==> src/rtl/capi_pargen_pipe.sv <==
// Transmit-side odd-parity generator for CAPI links: two-entry skid pipeline,
// one-shot parity error injection on p[0] and a saturating transfer counter.
module capi_pargen_pipe #(
  parameter int width  = 64,
  parameter int pwidth = 8
) (
  input  logic              clk,
  input  logic              reset,
  input  logic              i_v,
  output logic              i_r,
  input  logic [0:width-1]  i_d,
  output logic              o_v,
  input  logic              o_r,
  output logic [0:width-1]  o_d,
  output logic [0:pwidth-1] o_p,
  input  logic              i_inj,
  output logic              o_inj_done,
  output logic [15:0]       o_cnt
);

  // width must be a multiple of pwidth; each parity bit covers seg contiguous bits
  localparam int seg = width / pwidth;

  function automatic logic [0:pwidth-1] odd_parity(input logic [0:width-1] d);
    logic [0:pwidth-1] p;
    p = {pwidth{1'b0}};
    for (int k = 0; k < pwidth; k++) begin
      p[k] = ~^d[k*seg +: seg];
    end
    return p;
  endfunction

  logic [1:0]        rst_sync_r;
  logic              rst_n_s;

  logic              main_v_r;
  logic [0:width-1]  main_d_r;
  logic [0:pwidth-1] main_p_r;
  logic              skid_v_r;
  logic [0:width-1]  skid_d_r;
  logic [0:pwidth-1] skid_p_r;
  logic              i_r_r;
  logic              armed_r;
  logic              inj_done_r;
  logic [15:0]       cnt_r;

  logic              accept_s;
  logic              xfer_s;
  logic [0:pwidth-1] in_p_s;
  logic              main_v_s;
  logic              skid_v_s;
  logic              main_ld_in_s;
  logic              main_ld_skid_s;
  logic              skid_ld_s;
  logic              armed_s;
  logic [15:0]       cnt_s;

  // Reset synchronizer: assertion passes straight through, release waits two edges
  always_ff @(posedge clk or negedge reset) begin
    if (!reset) begin
      rst_sync_r <= 2'b00;
    end else begin
      rst_sync_r <= {rst_sync_r[0], 1'b1};
    end
  end

  assign rst_n_s = rst_sync_r[1];

  // Handshake decode, parity generation and next-state for entries, flag and counter
  always_comb begin
    accept_s       = i_v & i_r_r;
    xfer_s         = main_v_r & o_r;
    in_p_s         = odd_parity(i_d);
    in_p_s[0]      = in_p_s[0] ^ armed_r;
    main_v_s       = main_v_r;
    skid_v_s       = skid_v_r;
    main_ld_in_s   = 1'b0;
    main_ld_skid_s = 1'b0;
    skid_ld_s      = 1'b0;

    // accept cannot coincide with skid valid because i_r is low then
    if (xfer_s && skid_v_r) begin
      main_ld_skid_s = 1'b1;
      skid_v_s       = 1'b0;
    end else if (accept_s && (!main_v_r || xfer_s)) begin
      main_ld_in_s = 1'b1;
      main_v_s     = 1'b1;
    end else if (accept_s) begin
      skid_ld_s = 1'b1;
      skid_v_s  = 1'b1;
    end else if (xfer_s) begin
      main_v_s = 1'b0;
    end else begin
      main_v_s = main_v_r;
    end

    // a new request wins over consumption so it re-arms for a later beat
    if (i_inj) begin
      armed_s = 1'b1;
    end else if (accept_s) begin
      armed_s = 1'b0;
    end else begin
      armed_s = armed_r;
    end

    if (xfer_s && (cnt_r != 16'hFFFF)) begin
      cnt_s = cnt_r + 16'd1;
    end else begin
      cnt_s = cnt_r;
    end
  end

  // Control state: entry valids, ready flag, injection flag, done pulse, counter
  always_ff @(posedge clk or negedge rst_n_s) begin
    if (!rst_n_s) begin
      main_v_r   <= 1'b0;
      skid_v_r   <= 1'b0;
      i_r_r      <= 1'b1;
      armed_r    <= 1'b0;
      inj_done_r <= 1'b0;
      cnt_r      <= 16'd0;
    end else begin
      main_v_r   <= main_v_s;
      skid_v_r   <= skid_v_s;
      i_r_r      <= ~skid_v_s;
      armed_r    <= armed_s;
      inj_done_r <= accept_s & armed_r;
      cnt_r      <= cnt_s;
    end
  end

  // Data/parity storage; main holds its contents while stalled or empty
  always_ff @(posedge clk or negedge rst_n_s) begin
    if (!rst_n_s) begin
      main_d_r <= {width{1'b0}};
      main_p_r <= {pwidth{1'b0}};
      skid_d_r <= {width{1'b0}};
      skid_p_r <= {pwidth{1'b0}};
    end else begin
      if (main_ld_in_s) begin
        main_d_r <= i_d;
        main_p_r <= in_p_s;
      end else if (main_ld_skid_s) begin
        main_d_r <= skid_d_r;
        main_p_r <= skid_p_r;
      end else begin
        main_d_r <= main_d_r;
        main_p_r <= main_p_r;
      end
      if (skid_ld_s) begin
        skid_d_r <= i_d;
        skid_p_r <= in_p_s;
      end else begin
        skid_d_r <= skid_d_r;
        skid_p_r <= skid_p_r;
      end
    end
  end

  assign i_r        = i_r_r;
  assign o_v        = main_v_r;
  assign o_d        = main_d_r;
  assign o_p        = main_p_r;
  assign o_inj_done = inj_done_r;
  assign o_cnt      = cnt_r;

endmodule

==> config.mk <==
export PLATFORM = asap7
export DESIGN_NAME = capi_pargen_pipe
export DESIGN_NICKNAME = d
export VERILOG_FILES = /design/src/rtl/capi_pargen_pipe.sv
export SDC_FILE = /design/constraint.sdc
export NUM_CORES = 1
export LEC_CHECK = 0
export ABC_AREA = 1
export BUFFER_PORTS_ARGS = -buffer_cell BUFx2_ASAP7_75t_R
export CORE_MARGIN = 1
export CORE_UTILIZATION = 44
export CORNER = BC
export DETAILED_ROUTE_END_ITERATION = 16
export PLACE_DENSITY = 0.65
export REMOVE_ABC_BUFFERS = 1
export SLEW_MARGIN = 10
export SYNTH_ARGS = -nofsm -noshare
export SYNTH_HDL_FRONTEND = slang
export SYNTH_SLANG_ARGS = --single-unit
==> constraint.sdc <==
# times in ps, capacitances in fF
create_clock -name clk -period 750 [get_ports clk]
set_input_delay 112.5 -clock clk [delete_from_list [all_inputs] [get_ports clk]]
set_output_delay 112.5 -clock clk [all_outputs]
set_load 10 [all_outputs]
==> results.sh, run 1 <==
export IMPL_grtUsagem3_pct=15.4
export IMPL_insertion_delay_ps=62
export IMPL_crit_cells=5
export IMPL_start_util_pct=44.4
export IMPL_fin_crit_sh_pct=63.1
export IMPL_cts_buffer_depth=2
export IMPL_period_needed_ps=473
export IMPL_grt_usage_pct=8.04
export IMPL_power_leakage_nw=71.5
export IMPL_hold_violations=0
export IMPL_path_cells="NOR2x2 -> INVx1 -> AO21x2 -> INVx4 -> OAI22x1"
export IMPL_setup_ws_ps=277
export IMPL_grt_busiest_layer="M2"
export IMPL_die_height_um=19.4
export IMPL_clkSinkCount=167
export IMPL_cts_root_buf="BUFx4"
export IMPL_ys_seq_elements=167
export IMPL_crit_end="o_d[56]$_DFFE_PN0P_"
export IMPL_synthCells=832
export IMPL_crit_arrival_ps=517
export IMPL_clock_skew_ps=4.35
export IMPL_ctsHoldBuffers=0
export IMPL_remaining_drc_errors=0
export IMPL_placed_cells=1241
export IMPL_dp_slack_ps=279
export IMPL_gp_congestion=0.516
export IMPL_power_density_nw_per_um2=13800
export IMPL_final_setup_tns_ps=0
export IMPL_required_ps=794
export IMPL_wl_per_cell_um=1.92
export IMPL_reg2reg_depth=5
export IMPL_synth_ff_type="DFFASRHQNx1"
export IMPL_irDropWorstVdd_uv=3000
export IMPL_slew_violations=0
export IMPL_r2r_slack_ps=277
export IMPL_overflow=0
export IMPL_hpwlAfterDp_mm=1.65
export IMPL_rsz0062_at_grt="false"
export IMPL_cap_violations=0
export IMPL_netlist_area_um2=133
export IMPL_grt_pass1_vias=7794
export IMPL_cts_setup_buffers=0
export IMPL_grtUsagem2_pct=19.2
export IMPL_dr_pass1_iters=4
export IMPL_cts_buffers=17
export IMPL_die_area_um2=376
export IMPL_drt_iter0_markers=186
export IMPL_yosys_warnings=1
export IMPL_cp_start_kind="register"
export IMPL_crit_path_top_delay_cell="INVx4"
export IMPL_cts_tree="done"
export IMPL_fmax_ghz=2.11
export IMPL_cts_resized=0
export IMPL_timing_hold_ws_ps=31.5
export IMPL_ys_seq_area_share_pct=47.6
export IMPL_crit_family="buffers and inverters"
export IMPL_drive_gt1_share_pct=30.5
export IMPL_htree_levels=4
export IMPL_cpPeakStageDelay_ps=113
export IMPL_avgSynthCellArea_um2=0.160
export IMPL_tightest_slew_ps=257
export IMPL_area_growth_pct=17.4
export IMPL_ant_nets=0
export IMPL_setup_viol=0
export IMPL_grtUsagem4_pct=2.08
export IMPL_num_vias=8252
export IMPL_critical_path_endpoint_type="register"
export IMPL_status="complete, no violations"
export IMPL_routed_wl_mm=2.45
export IMPL_grt_max_degree=92
export IMPL_fp_dieW_um=19.4
export IMPL_routed_via_density=6.48
export IMPL_maxSlewHeadroom_pct=19.7
export IMPL_final_cell_mix="168 x TIEHIx1, 167 x DFFASRHQNx1, 160 x BUFx2"
export IMPL_layout_commonest_cell="TIEHIx1"
export IMPL_worst_r2r_endpoint="o_d[56]$_DFFE_PN0P_"
export IMPL_timing_rr_start="o_v$_DFFE_PN0P_"
export IMPL_core_area_um2=300
export IMPL_layoutNonFillerInstCount=1273
export IMPL_ys_types=31
export IMPL_boundaryPins=160
export IMPL_startpoint="o_v$_DFFE_PN0P_"
export IMPL_synthArstFlopShare_pct=100
export IMPL_diodes=0
export IMPL_num_rows=64
export IMPL_crit_buf_inv=2
export IMPL_critPathMaxFanout=74
export IMPL_grt_pass1_wl_mm=3.97
export IMPL_nets=1201
export IMPL_io_buffers=159
export IMPL_hold_class="reg2reg"
export IMPL_critPathKind="reg2reg"
export IMPL_clk_pin_slew_ps=14
cell families (layout without fill, tap and decap cells):
| kind of cell | Yosys count | in the layout | synth area share, % |
|---|---|---|---|
| AO/OA/AOI/OAI | 241 | 241 | 19.4 |
| XOR/XNOR | 66 | 66 | 7.98 |
| buffers and inverters | 154 | 300 | 7.88 |
| flip-flops | 167 | 167 | 47.6 |
| other | 1 | 168 | 0.0329 |
| AND/OR/NAND/NOR | 203 | 203 | 17.0 |
cell usage after synthesis (2+ instances only):
master	n	area, um^2
AO21x1	150	13.1
XNOR2x2	10	1.60
AND3x1	6	0.525
BUFx3	14	1.22
AOI21x1	8	0.933
INVx1	99	4.33
BUFx2	17	1.24
OAI21x1	9	1.05
INVx4	2	0.175
NOR2x2	72	10.5
OAI22x1	71	10.4
NAND2x2	5	0.729
BUFx4f	9	1.05
XOR2x1	2	0.350
XOR2x2	54	8.66
AOI22x1	2	0.292
INVx2	2	0.117
BUFx6f	3	0.437
BUFx12f	7	1.84
OR4x1	8	0.816
DFFASRHQNx1	167	63.3
NOR2x1	91	7.96
NAND2x1	14	1.22
NAND3x1	3	0.481
routing by layer:
metal | routed length [um] | share of wire (%) | vias to the layer above
M6 | 0 | 0 | 0
M3 | 1170 | 48 | 407
M5 | 109 | 4.5 | 0
M7 | 0 | 0 | -
M4 | 176 | 7.2 | 105
M1 | - | - | 3122
M2 | 993 | 41 | 4618
through the flow:
stage	utilization (%)	power, W	cell area [um^2]
floorplan	-	0.00177	134
global placement	50.2	0.00186	150
detailed placement	50.4	0.00187	151
CTS	52.1	0.00216	156
global route	52.1	0.00222	156
finish	52.1	0.00216	156
worst register-to-register path, delay by kind of cell, from the launching register on:
family,cells,stage delay (ps)
simple gates,1,82
compound gates,2,155
flops,1,57
buf+inv,2,162
state kept, by name, summed over array words and instances, names as in the netlist:
register,cells
o_d,64
skid_d_r,64
o_cnt,16
o_p,8
skid_p_r,8
rst_sync_r,2
armed_r,1
i_r,1
o_inj_done,1
o_v,1
skid_v_r,1
worst min-delay path by stage:
stage                            startpoint                      end  slack, ps  cells past startpoint
floorplan           rst_sync_r[0]$_DFF_PN0_  rst_sync_r[1]$_DFF_PN0_         31                      1
global placement    rst_sync_r[0]$_DFF_PN0_  rst_sync_r[1]$_DFF_PN0_         31                      1
detailed placement  rst_sync_r[0]$_DFF_PN0_  rst_sync_r[1]$_DFF_PN0_         32                      1
CTS                 rst_sync_r[0]$_DFF_PN0_  rst_sync_r[1]$_DFF_PN0_         32                      1
global route        rst_sync_r[0]$_DFF_PN0_  rst_sync_r[1]$_DFF_PN0_         33                      1
finish              rst_sync_r[0]$_DFF_PN0_  rst_sync_r[1]$_DFF_PN0_         32                      1
cell type report:
type,count,area (um^2)
Clock buffer,21,4.08
Clock inverter,11,1.22
Fill cell,1593,143
Inverter,104,4.72
Multi-Input combinational cell,510,59.2
Sequential cell,167,63.3
Tap cell,128,3.73
Tie cell,168,7.35
Timing Repair Buffer,164,12.6
where the power goes:
group / switching, W / total [W] / internal [W]
sequential: 0.000136 / 0.000715 / 0.000579
combinational: 0.000713 / 0.00114 / 0.000431
clock: 0.000138 / 0.000298 / 0.000161
No activity file was read; power rests on OpenSTA's default activity.
==> inputs of run 2 (changes only) <==
--- a/config.mk
+++ b/config.mk
@@ -11,7 +11,7 @@
 export CORE_UTILIZATION = 44
 export CORNER = BC
 export DETAILED_ROUTE_END_ITERATION = 16
-export PLACE_DENSITY = 0.65
+export PLACE_DENSITY = 0.67
 export REMOVE_ABC_BUFFERS = 1
 export SLEW_MARGIN = 10
 export SYNTH_ARGS = -nofsm -noshare
==> constraint.sdc (replaced) <==
# times in ps, capacitances in fF
create_clock -name clk -period 430 [get_ports clk]
set_input_delay 64.5 -clock clk [delete_from_list [all_inputs] [get_ports clk]]
set_output_delay 64.5 -clock clk [all_outputs]
set_load 10 [all_outputs]
==> run 2 against run 1 <==
Clock skew grew 1.2 ps. Die area is the same. Critical endpoint is now skid_p_r[1]$_DFFE_PN0P_. Critical path depth is 1 higher. Routed wire length up 2.5%. Via count rose by 1.9%. Power is 74% higher. Sequential share of layout area is 0.35 points lower. Flip-flop and latch count unchanged. Largest cell class unchanged. Combinational power rose by 74%. Hold slack got worse by 20 ps.
==> results.sh, run 2 (synthesized netlist as in run 1, its figures left out) <==
export IMPL_status="complete, no violations"
export IMPL_cts_tree="done"
export IMPL_cpMostUsedCell="NOR2x1"
export IMPL_multiInputGateArea_um2=59.2
export IMPL_area_growth_pct=18.5
export IMPL_htree_levels=4
export IMPL_cts_setup_buffers=0
export IMPL_hold_class="in2reg"
export IMPL_diodes=0
export IMPL_irDropWorstVdd_uv=6180
export IMPL_hold_violations=0
export IMPL_final_cell_mix="168 x TIEHIx1, 167 x DFFASRHQNx1, 161 x BUFx2"
export IMPL_place_area_um2=151
export IMPL_routed_via_density=6.56
export IMPL_critPathKind="reg2reg"
export IMPL_crit_arrival_ps=325
export IMPL_grt_pass1_vias=7954
export IMPL_power_leakage_nw=72.3
export IMPL_grt_max_degree=79
export IMPL_boundaryPins=160
export IMPL_cap_violations=0
export IMPL_die_height_um=19.4
export IMPL_rsz0062_at_grt="false"
export IMPL_start_util_pct=44.4
export IMPL_insertion_delay_ps=65
export IMPL_overflow=0
export IMPL_fp_dieW_um=19.4
export IMPL_final_setup_tns_ps=0
export IMPL_ant_nets=0
export IMPL_num_vias=8407
export IMPL_die_area_um2=376
export IMPL_drive_gt1_share_pct=31.0
export IMPL_m3WireLength_mm=1.24
export IMPL_cp_start_kind="register"
export IMPL_maxSlewHeadroom_pct=29.5
export IMPL_hpwlAfterDp_mm=1.67
export IMPL_cts_resized=0
export IMPL_fillCellCount=1587
export IMPL_clkSinkCount=167
export IMPL_layout_commonest_cell="TIEHIx1"
export IMPL_critical_path_endpoint_type="register"
export IMPL_grt_pass1_wl_mm=4.10
export IMPL_clk_pin_slew_ps=14
export IMPL_period_needed_ps=277
export IMPL_nets=1209
export IMPL_dr_pass1_iters=3
export IMPL_route_m4_wl_um=216
export IMPL_setup_viol=0
export IMPL_clock_skew_ps=5.56
export IMPL_critPathMaxFanout=78
export IMPL_cts_buffers=17
export IMPL_design_area_um2=158
export IMPL_cts_root_buf="BUFx4"
export IMPL_cts_buffer_depth=2
export IMPL_gp_congestion=0.532
export IMPL_fmax_ghz=3.61
export IMPL_required_ps=478
export IMPL_fin_crit_sh_pct=64.3
export IMPL_path_cells="NOR2x1 -> INVx2 -> NOR2x2 -> BUFx6f -> NOR2x1 -> AO21x1"
export IMPL_wl_m2_um=972
export IMPL_crit_path_top_delay_cell="DFFASRHQNx1"
export IMPL_wl_per_cell_um=1.96
export IMPL_routed_wl_mm=2.51
export IMPL_remaining_drc_errors=0
export IMPL_power_density_nw_per_um2=23900
export IMPL_timing_hold_ws_ps=12.0
export IMPL_core_area_um2=300
export IMPL_num_rows=64
export IMPL_tightest_slew_ps=226
export IMPL_grt_usage_pct=8.31
export IMPL_io_buffers=159
export IMPL_slew_violations=0
export IMPL_drt_iter0_markers=206
export IMPL_register_area_um2=63.3
export IMPL_cpPeakStageDelay_ps=58
[run 2: stage by stage]
stage          std cells  util, %  power [W]  setup slack (ps)
3_3_place_gp        1246     50.4    0.00321               160
3_5_place_dp        1247     50.5    0.00323               158
5_1_grt             1281     52.6    0.00388               152
6_report            1281     52.6    0.00376               153
2_1_floorplan        949        -    0.00309              -238
4_1_cts             1281     52.6    0.00377               165
[run 2: layout make-up]
| class | instances | share of cell area [%] |
|---|---|---|
| inverters | 104 | 3.00 |
| flip-flops and latches | 167 | 40.2 |
| multi-input cells | 510 | 37.6 |
| clock buffers | 20 | 2.58 |
| repair buffers | 172 | 8.32 |
| clock inverters | 12 | 1.30 |
| tie cells | 168 | 4.67 |
| well taps | 128 | 2.37 |
[run 2: critical path: cells and delay by family, from the launching register on]
family,cells,cell delay (ps)
flops,1,58
buf+inv,2,52
simple gates,3,75
compound gates,1,16
[run 2: final timing paths]
path                                    startpoint                       to  slack (ps)  cells past startpoint
min reg2reg                rst_sync_r[0]$_DFF_PN0_  rst_sync_r[1]$_DFF_PN0_          28                      1
max in group asynchronous  rst_sync_r[1]$_DFF_PN0_      o_d[59]$_DFFE_PN0P_         271                      2
min                                          i_inj      armed_r$_DFFE_PN0P_          12                      2
max                                o_v$_DFFE_PN0P_  skid_p_r[1]$_DFFE_PN0P_         153                      6
max reg2reg                        o_v$_DFFE_PN0P_  skid_p_r[1]$_DFFE_PN0P_         153                      6
min in group asynchronous                    reset  rst_sync_r[1]$_DFF_PN0_          12                      3
[run 2: layer usage]
metal / vias up / share of wire [%] / GRT usage [%]
M7: - / 0 / 0
M6: 0 / 0 / 0
M1: 3138 / - / -
M4: 106 / 8.6 / 2.66
M3: 470 / 49 / 16.4
M5: 0 / 3.4 / 2.30
M2: 4693 / 39 / 19.4
[run 2: power breakdown]
group	internal, W	leakage (nW)	switching [W]
clock	0.000288	4.90	0.000256
sequential	0.00101	19.6	0.000234
combinational	0.000722	47.9	0.00125
[run 2: timing repair]
| item | in CTS | in global routing |
|---|---|---|
| hold buffers | 2 | 0 |
| hold endpoints to repair | 2 | 0 |
| setup endpoints to repair | 0 | 0 |
==> inputs of run 3 (changes only) <==
--- a/config.mk
+++ b/config.mk
@@ -5,13 +5,13 @@
 export SDC_FILE = /design/constraint.sdc
 export NUM_CORES = 1
 export LEC_CHECK = 0
-export ABC_AREA = 1
+export ABC_AREA = 0
 export BUFFER_PORTS_ARGS = -buffer_cell BUFx2_ASAP7_75t_R
 export CORE_MARGIN = 1
 export CORE_UTILIZATION = 44
 export CORNER = BC
 export DETAILED_ROUTE_END_ITERATION = 16
-export PLACE_DENSITY = 0.67
+export PLACE_DENSITY = 0.66
 export REMOVE_ABC_BUFFERS = 1
 export SLEW_MARGIN = 10
 export SYNTH_ARGS = -nofsm -noshare
==> constraint.sdc (replaced) <==
# times in ps, capacitances in fF
create_clock -name clk -period 270 [get_ports clk]
set_input_delay 40.5 -clock clk [delete_from_list [all_inputs] [get_ports clk]]
set_output_delay 40.5 -clock clk [all_outputs]
set_load 10 [all_outputs]
==> run 3 against run 2 <==
Clock-buffer cell count rose by 1. Clock power up 53%. Non-clock buffer count up 82. Fmax rose by 20%. Global-route usage up 0.20 points. Flip-flop and latch count stayed put. Register-to-register slack lost 110 ps.
==> results.sh, run 3 <==
export IMPL_wl_per_cell_um=1.85
export IMPL_clock_skew_ps=4.39
export IMPL_insertion_delay_ps=63
export IMPL_gp_congestion=0.556
export IMPL_cts_buffers=17
export IMPL_cts_buffer_depth=2
export IMPL_ant_nets=0
export IMPL_yosys_top_cells_count="167 x DFFASRHQNx1, 137 x AO21x1, 98 x INVx1"
export IMPL_critPathKind="reg2reg"
export IMPL_yosysMostFrequentCell="DFFASRHQNx1"
export IMPL_synthCells=717
export IMPL_grt_max_degree=46
export IMPL_crit_cells=5
export IMPL_m3WireLength_mm=1.11
export IMPL_hold_violations=0
export IMPL_netlist_area_um2=116
export IMPL_remaining_drc_errors=0
export IMPL_slew_violations=0
export IMPL_wl_m2_um=927
export IMPL_synth_area_leaders="DFFASRHQNx1 54%, AO21x1 10%, XNOR2x2 8.7%"
export IMPL_layout_commonest_cell="BUFx2"
export IMPL_routed_via_density=6.38
export IMPL_rsz0062_at_grt="false"
export IMPL_yosys_warnings=1
export IMPL_htree_levels=4
export IMPL_reg2reg_depth=5
export IMPL_period_needed_ps=231
export IMPL_multiInputGateArea_um2=45.9
export IMPL_diodes=0
export IMPL_boundaryPins=160
export IMPL_hold_depth=3
export IMPL_required_ps=316
export IMPL_final_setup_tns_ps=0
export IMPL_fp_dieW_um=18.3
export IMPL_route_m4_wl_um=176
export IMPL_io_buffers=159
export IMPL_grt_pass1_wl_mm=3.76
export IMPL_clk_pin_slew_ps=15
export IMPL_dr_pass1_iters=3
export IMPL_grt_usage_pct=8.50
export IMPL_fillCellCount=1363
export IMPL_fmax_ghz=4.33
export IMPL_crit_buf_inv=1
export IMPL_power_leakage_nw=68.1
export IMPL_final_util_pct=57.9
export IMPL_tightest_slew_ps=115
export IMPL_path_cells="NOR2x1 -> AND3x4 -> BUFx6f -> NOR2x1 -> AO21x1"
export IMPL_maxSlewHeadroom_pct=64.1
export IMPL_crit_family="simple AND/OR/NAND/NOR gates"
export IMPL_die_area_um2=334
export IMPL_nets=1186
export IMPL_cp_start_kind="register"
export IMPL_drive_gt1_share_pct=33.2
export IMPL_power_density_nw_per_um2=35400
export IMPL_hold_class="in2reg"
export IMPL_crit_arrival_ps=277
export IMPL_setup_ws_ps=39.2
export IMPL_cts_tree="done"
export IMPL_cpMostUsedCell="NOR2x1"
export IMPL_yosys_area_top_type="DFFASRHQNx1"
export IMPL_area_growth_pct=28.3
export IMPL_die_height_um=18.3
export IMPL_drt_iter0_markers=153
export IMPL_synth_top_area_share_pct=54.4
export IMPL_clkSinkCount=167
export IMPL_irDropWorstVdd_uv=13400
export IMPL_ys_types=30
export IMPL_num_vias=7959
export IMPL_crit_path_top_delay_cell="DFFASRHQNx1"
export IMPL_top_layer="M5"
export IMPL_critPathMaxFanout=44
export IMPL_critical_path_endpoint_type="register"
export IMPL_ys_seq_elements=167
export IMPL_num_rows=59
export IMPL_avgSynthCellArea_um2=0.162
export IMPL_fin_crit_sh_pct=85.5
export IMPL_overflow=0
export IMPL_synthArstFlopShare_pct=100
export IMPL_ys_seq_area_share_pct=54.4
export IMPL_setup_viol=0
export IMPL_synth_ff_type="DFFASRHQNx1"
export IMPL_cpPeakStageDelay_ps=57
export IMPL_cap_violations=0
export IMPL_cts_root_buf="BUFx4"
export IMPL_hpwlAfterDp_mm=1.62
export IMPL_register_area_um2=63.3
export IMPL_final_cell_mix="233 x BUFx2, 168 x TIEHIx1, 167 x DFFASRHQNx1"
export IMPL_status="complete, no violations"
export IMPL_routed_wl_mm=2.31
export IMPL_grt_pass1_vias=7564
export IMPL_core_area_um2=258
export IMPL_dp_slack_ps=53.4
export IMPL_start_util_pct=45.1
## run 3: changes by cell type after synthesis, moves of 9 or more
cell | previous run | this run
AO21x1 | 150 | 137
OAI22x1 | 71 | 62
NOR2x2 | 72 | 0
BUFx2 | 17 | 36
BUFx3 | 14 | 4
XNOR2x2 | 10 | 63
BUFx4f | 9 | 0
XOR2x2 | 54 | 1
NOR2x1 | 91 | 77
## run 3: timing repair
| item | CTS | global route |
|---|---|---|
| resized for setup | 0 | 0 |
| hold buffers | 72 | 1 |
| endpoints found under the hold margin | 131 | 1 |
| setup buffers | 0 | 0 |
## run 3: final cells by class
type	count	area share, %
Clock buffer	21	2.73
Clock inverter	11	0.967
Inverter	98	2.89
Multi-Input combinational cell	411	30.8
Sequential cell	167	42.4
Tap cell	118	2.30
Tie cell	168	4.92
Timing Repair Buffer	254	13.0
## run 3: path summary, 6_finish.rpt
path                                               from                        to  slack [ps]
max in group asynchronous       rst_sync_r[1]$_DFF_PN0_  skid_d_r[46]$_DFFE_PN0P_         127
worst max register to register          o_v$_DFFE_PN0P_  skid_d_r[20]$_DFFE_PN0P_          39
worst min-delay path                             i_d[6]   skid_d_r[6]$_DFFE_PN0P_           4
worst max-delay path                    o_v$_DFFE_PN0P_  skid_d_r[20]$_DFFE_PN0P_          39
min in group asynchronous                         reset   rst_sync_r[0]$_DFF_PN0_          13
worst min register to register  rst_sync_r[0]$_DFF_PN0_   rst_sync_r[1]$_DFF_PN0_          31
## run 3: through the flow
step	total power (W)	instance area [um^2]	cells	hold WS [ps]
floorplan	0.00414	121	844	23.6
global placement	0.00445	138	1143	30.9
detailed placement	0.00446	138	1143	31.1
CTS	0.00531	149	1247	2.26
global route	0.00545	149	1248	0.0668
finish	0.00529	149	1248	3.76
## run 3: kinds of logic after synthesis
group                     count (synthesis)  share of synthesized area, %
xor gates and xnor gates                 67                          9.27
DFF                                     167                          54.4
other                                     1                        0.0376
AOI/OAI and AO/OA                       227                          21.0
and+or+nand+nor                         117                          9.08
buffers and inverters                   138                          6.24
## run 3: per-layer routing
layer  vias up  GRT usage [%]
M5           0           3.03
M7           -              0
M3         421           16.4
M6           0              0
M2        4461           20.3
M4          96           2.25
M1        2981              -
## run 3: power by group
| group | internal [W] | switching, W | total (W) |
|---|---|---|---|
| clock network | 0.000448 | 0.000383 | 0.000831 |
| logic | 0.000981 | 0.00156 | 0.00255 |
| registers | 0.00153 | 0.000382 | 0.00191 |
## run 3: worst reg2reg max path, delay by kind of cell, from the launching register on
kind / cells / stage delay, ps
and+or+nand+nor: 3 / 81
AOI/OAI and AO/OA: 1 / 13
DFF: 1 / 57
buffers and inverters: 1 / 64
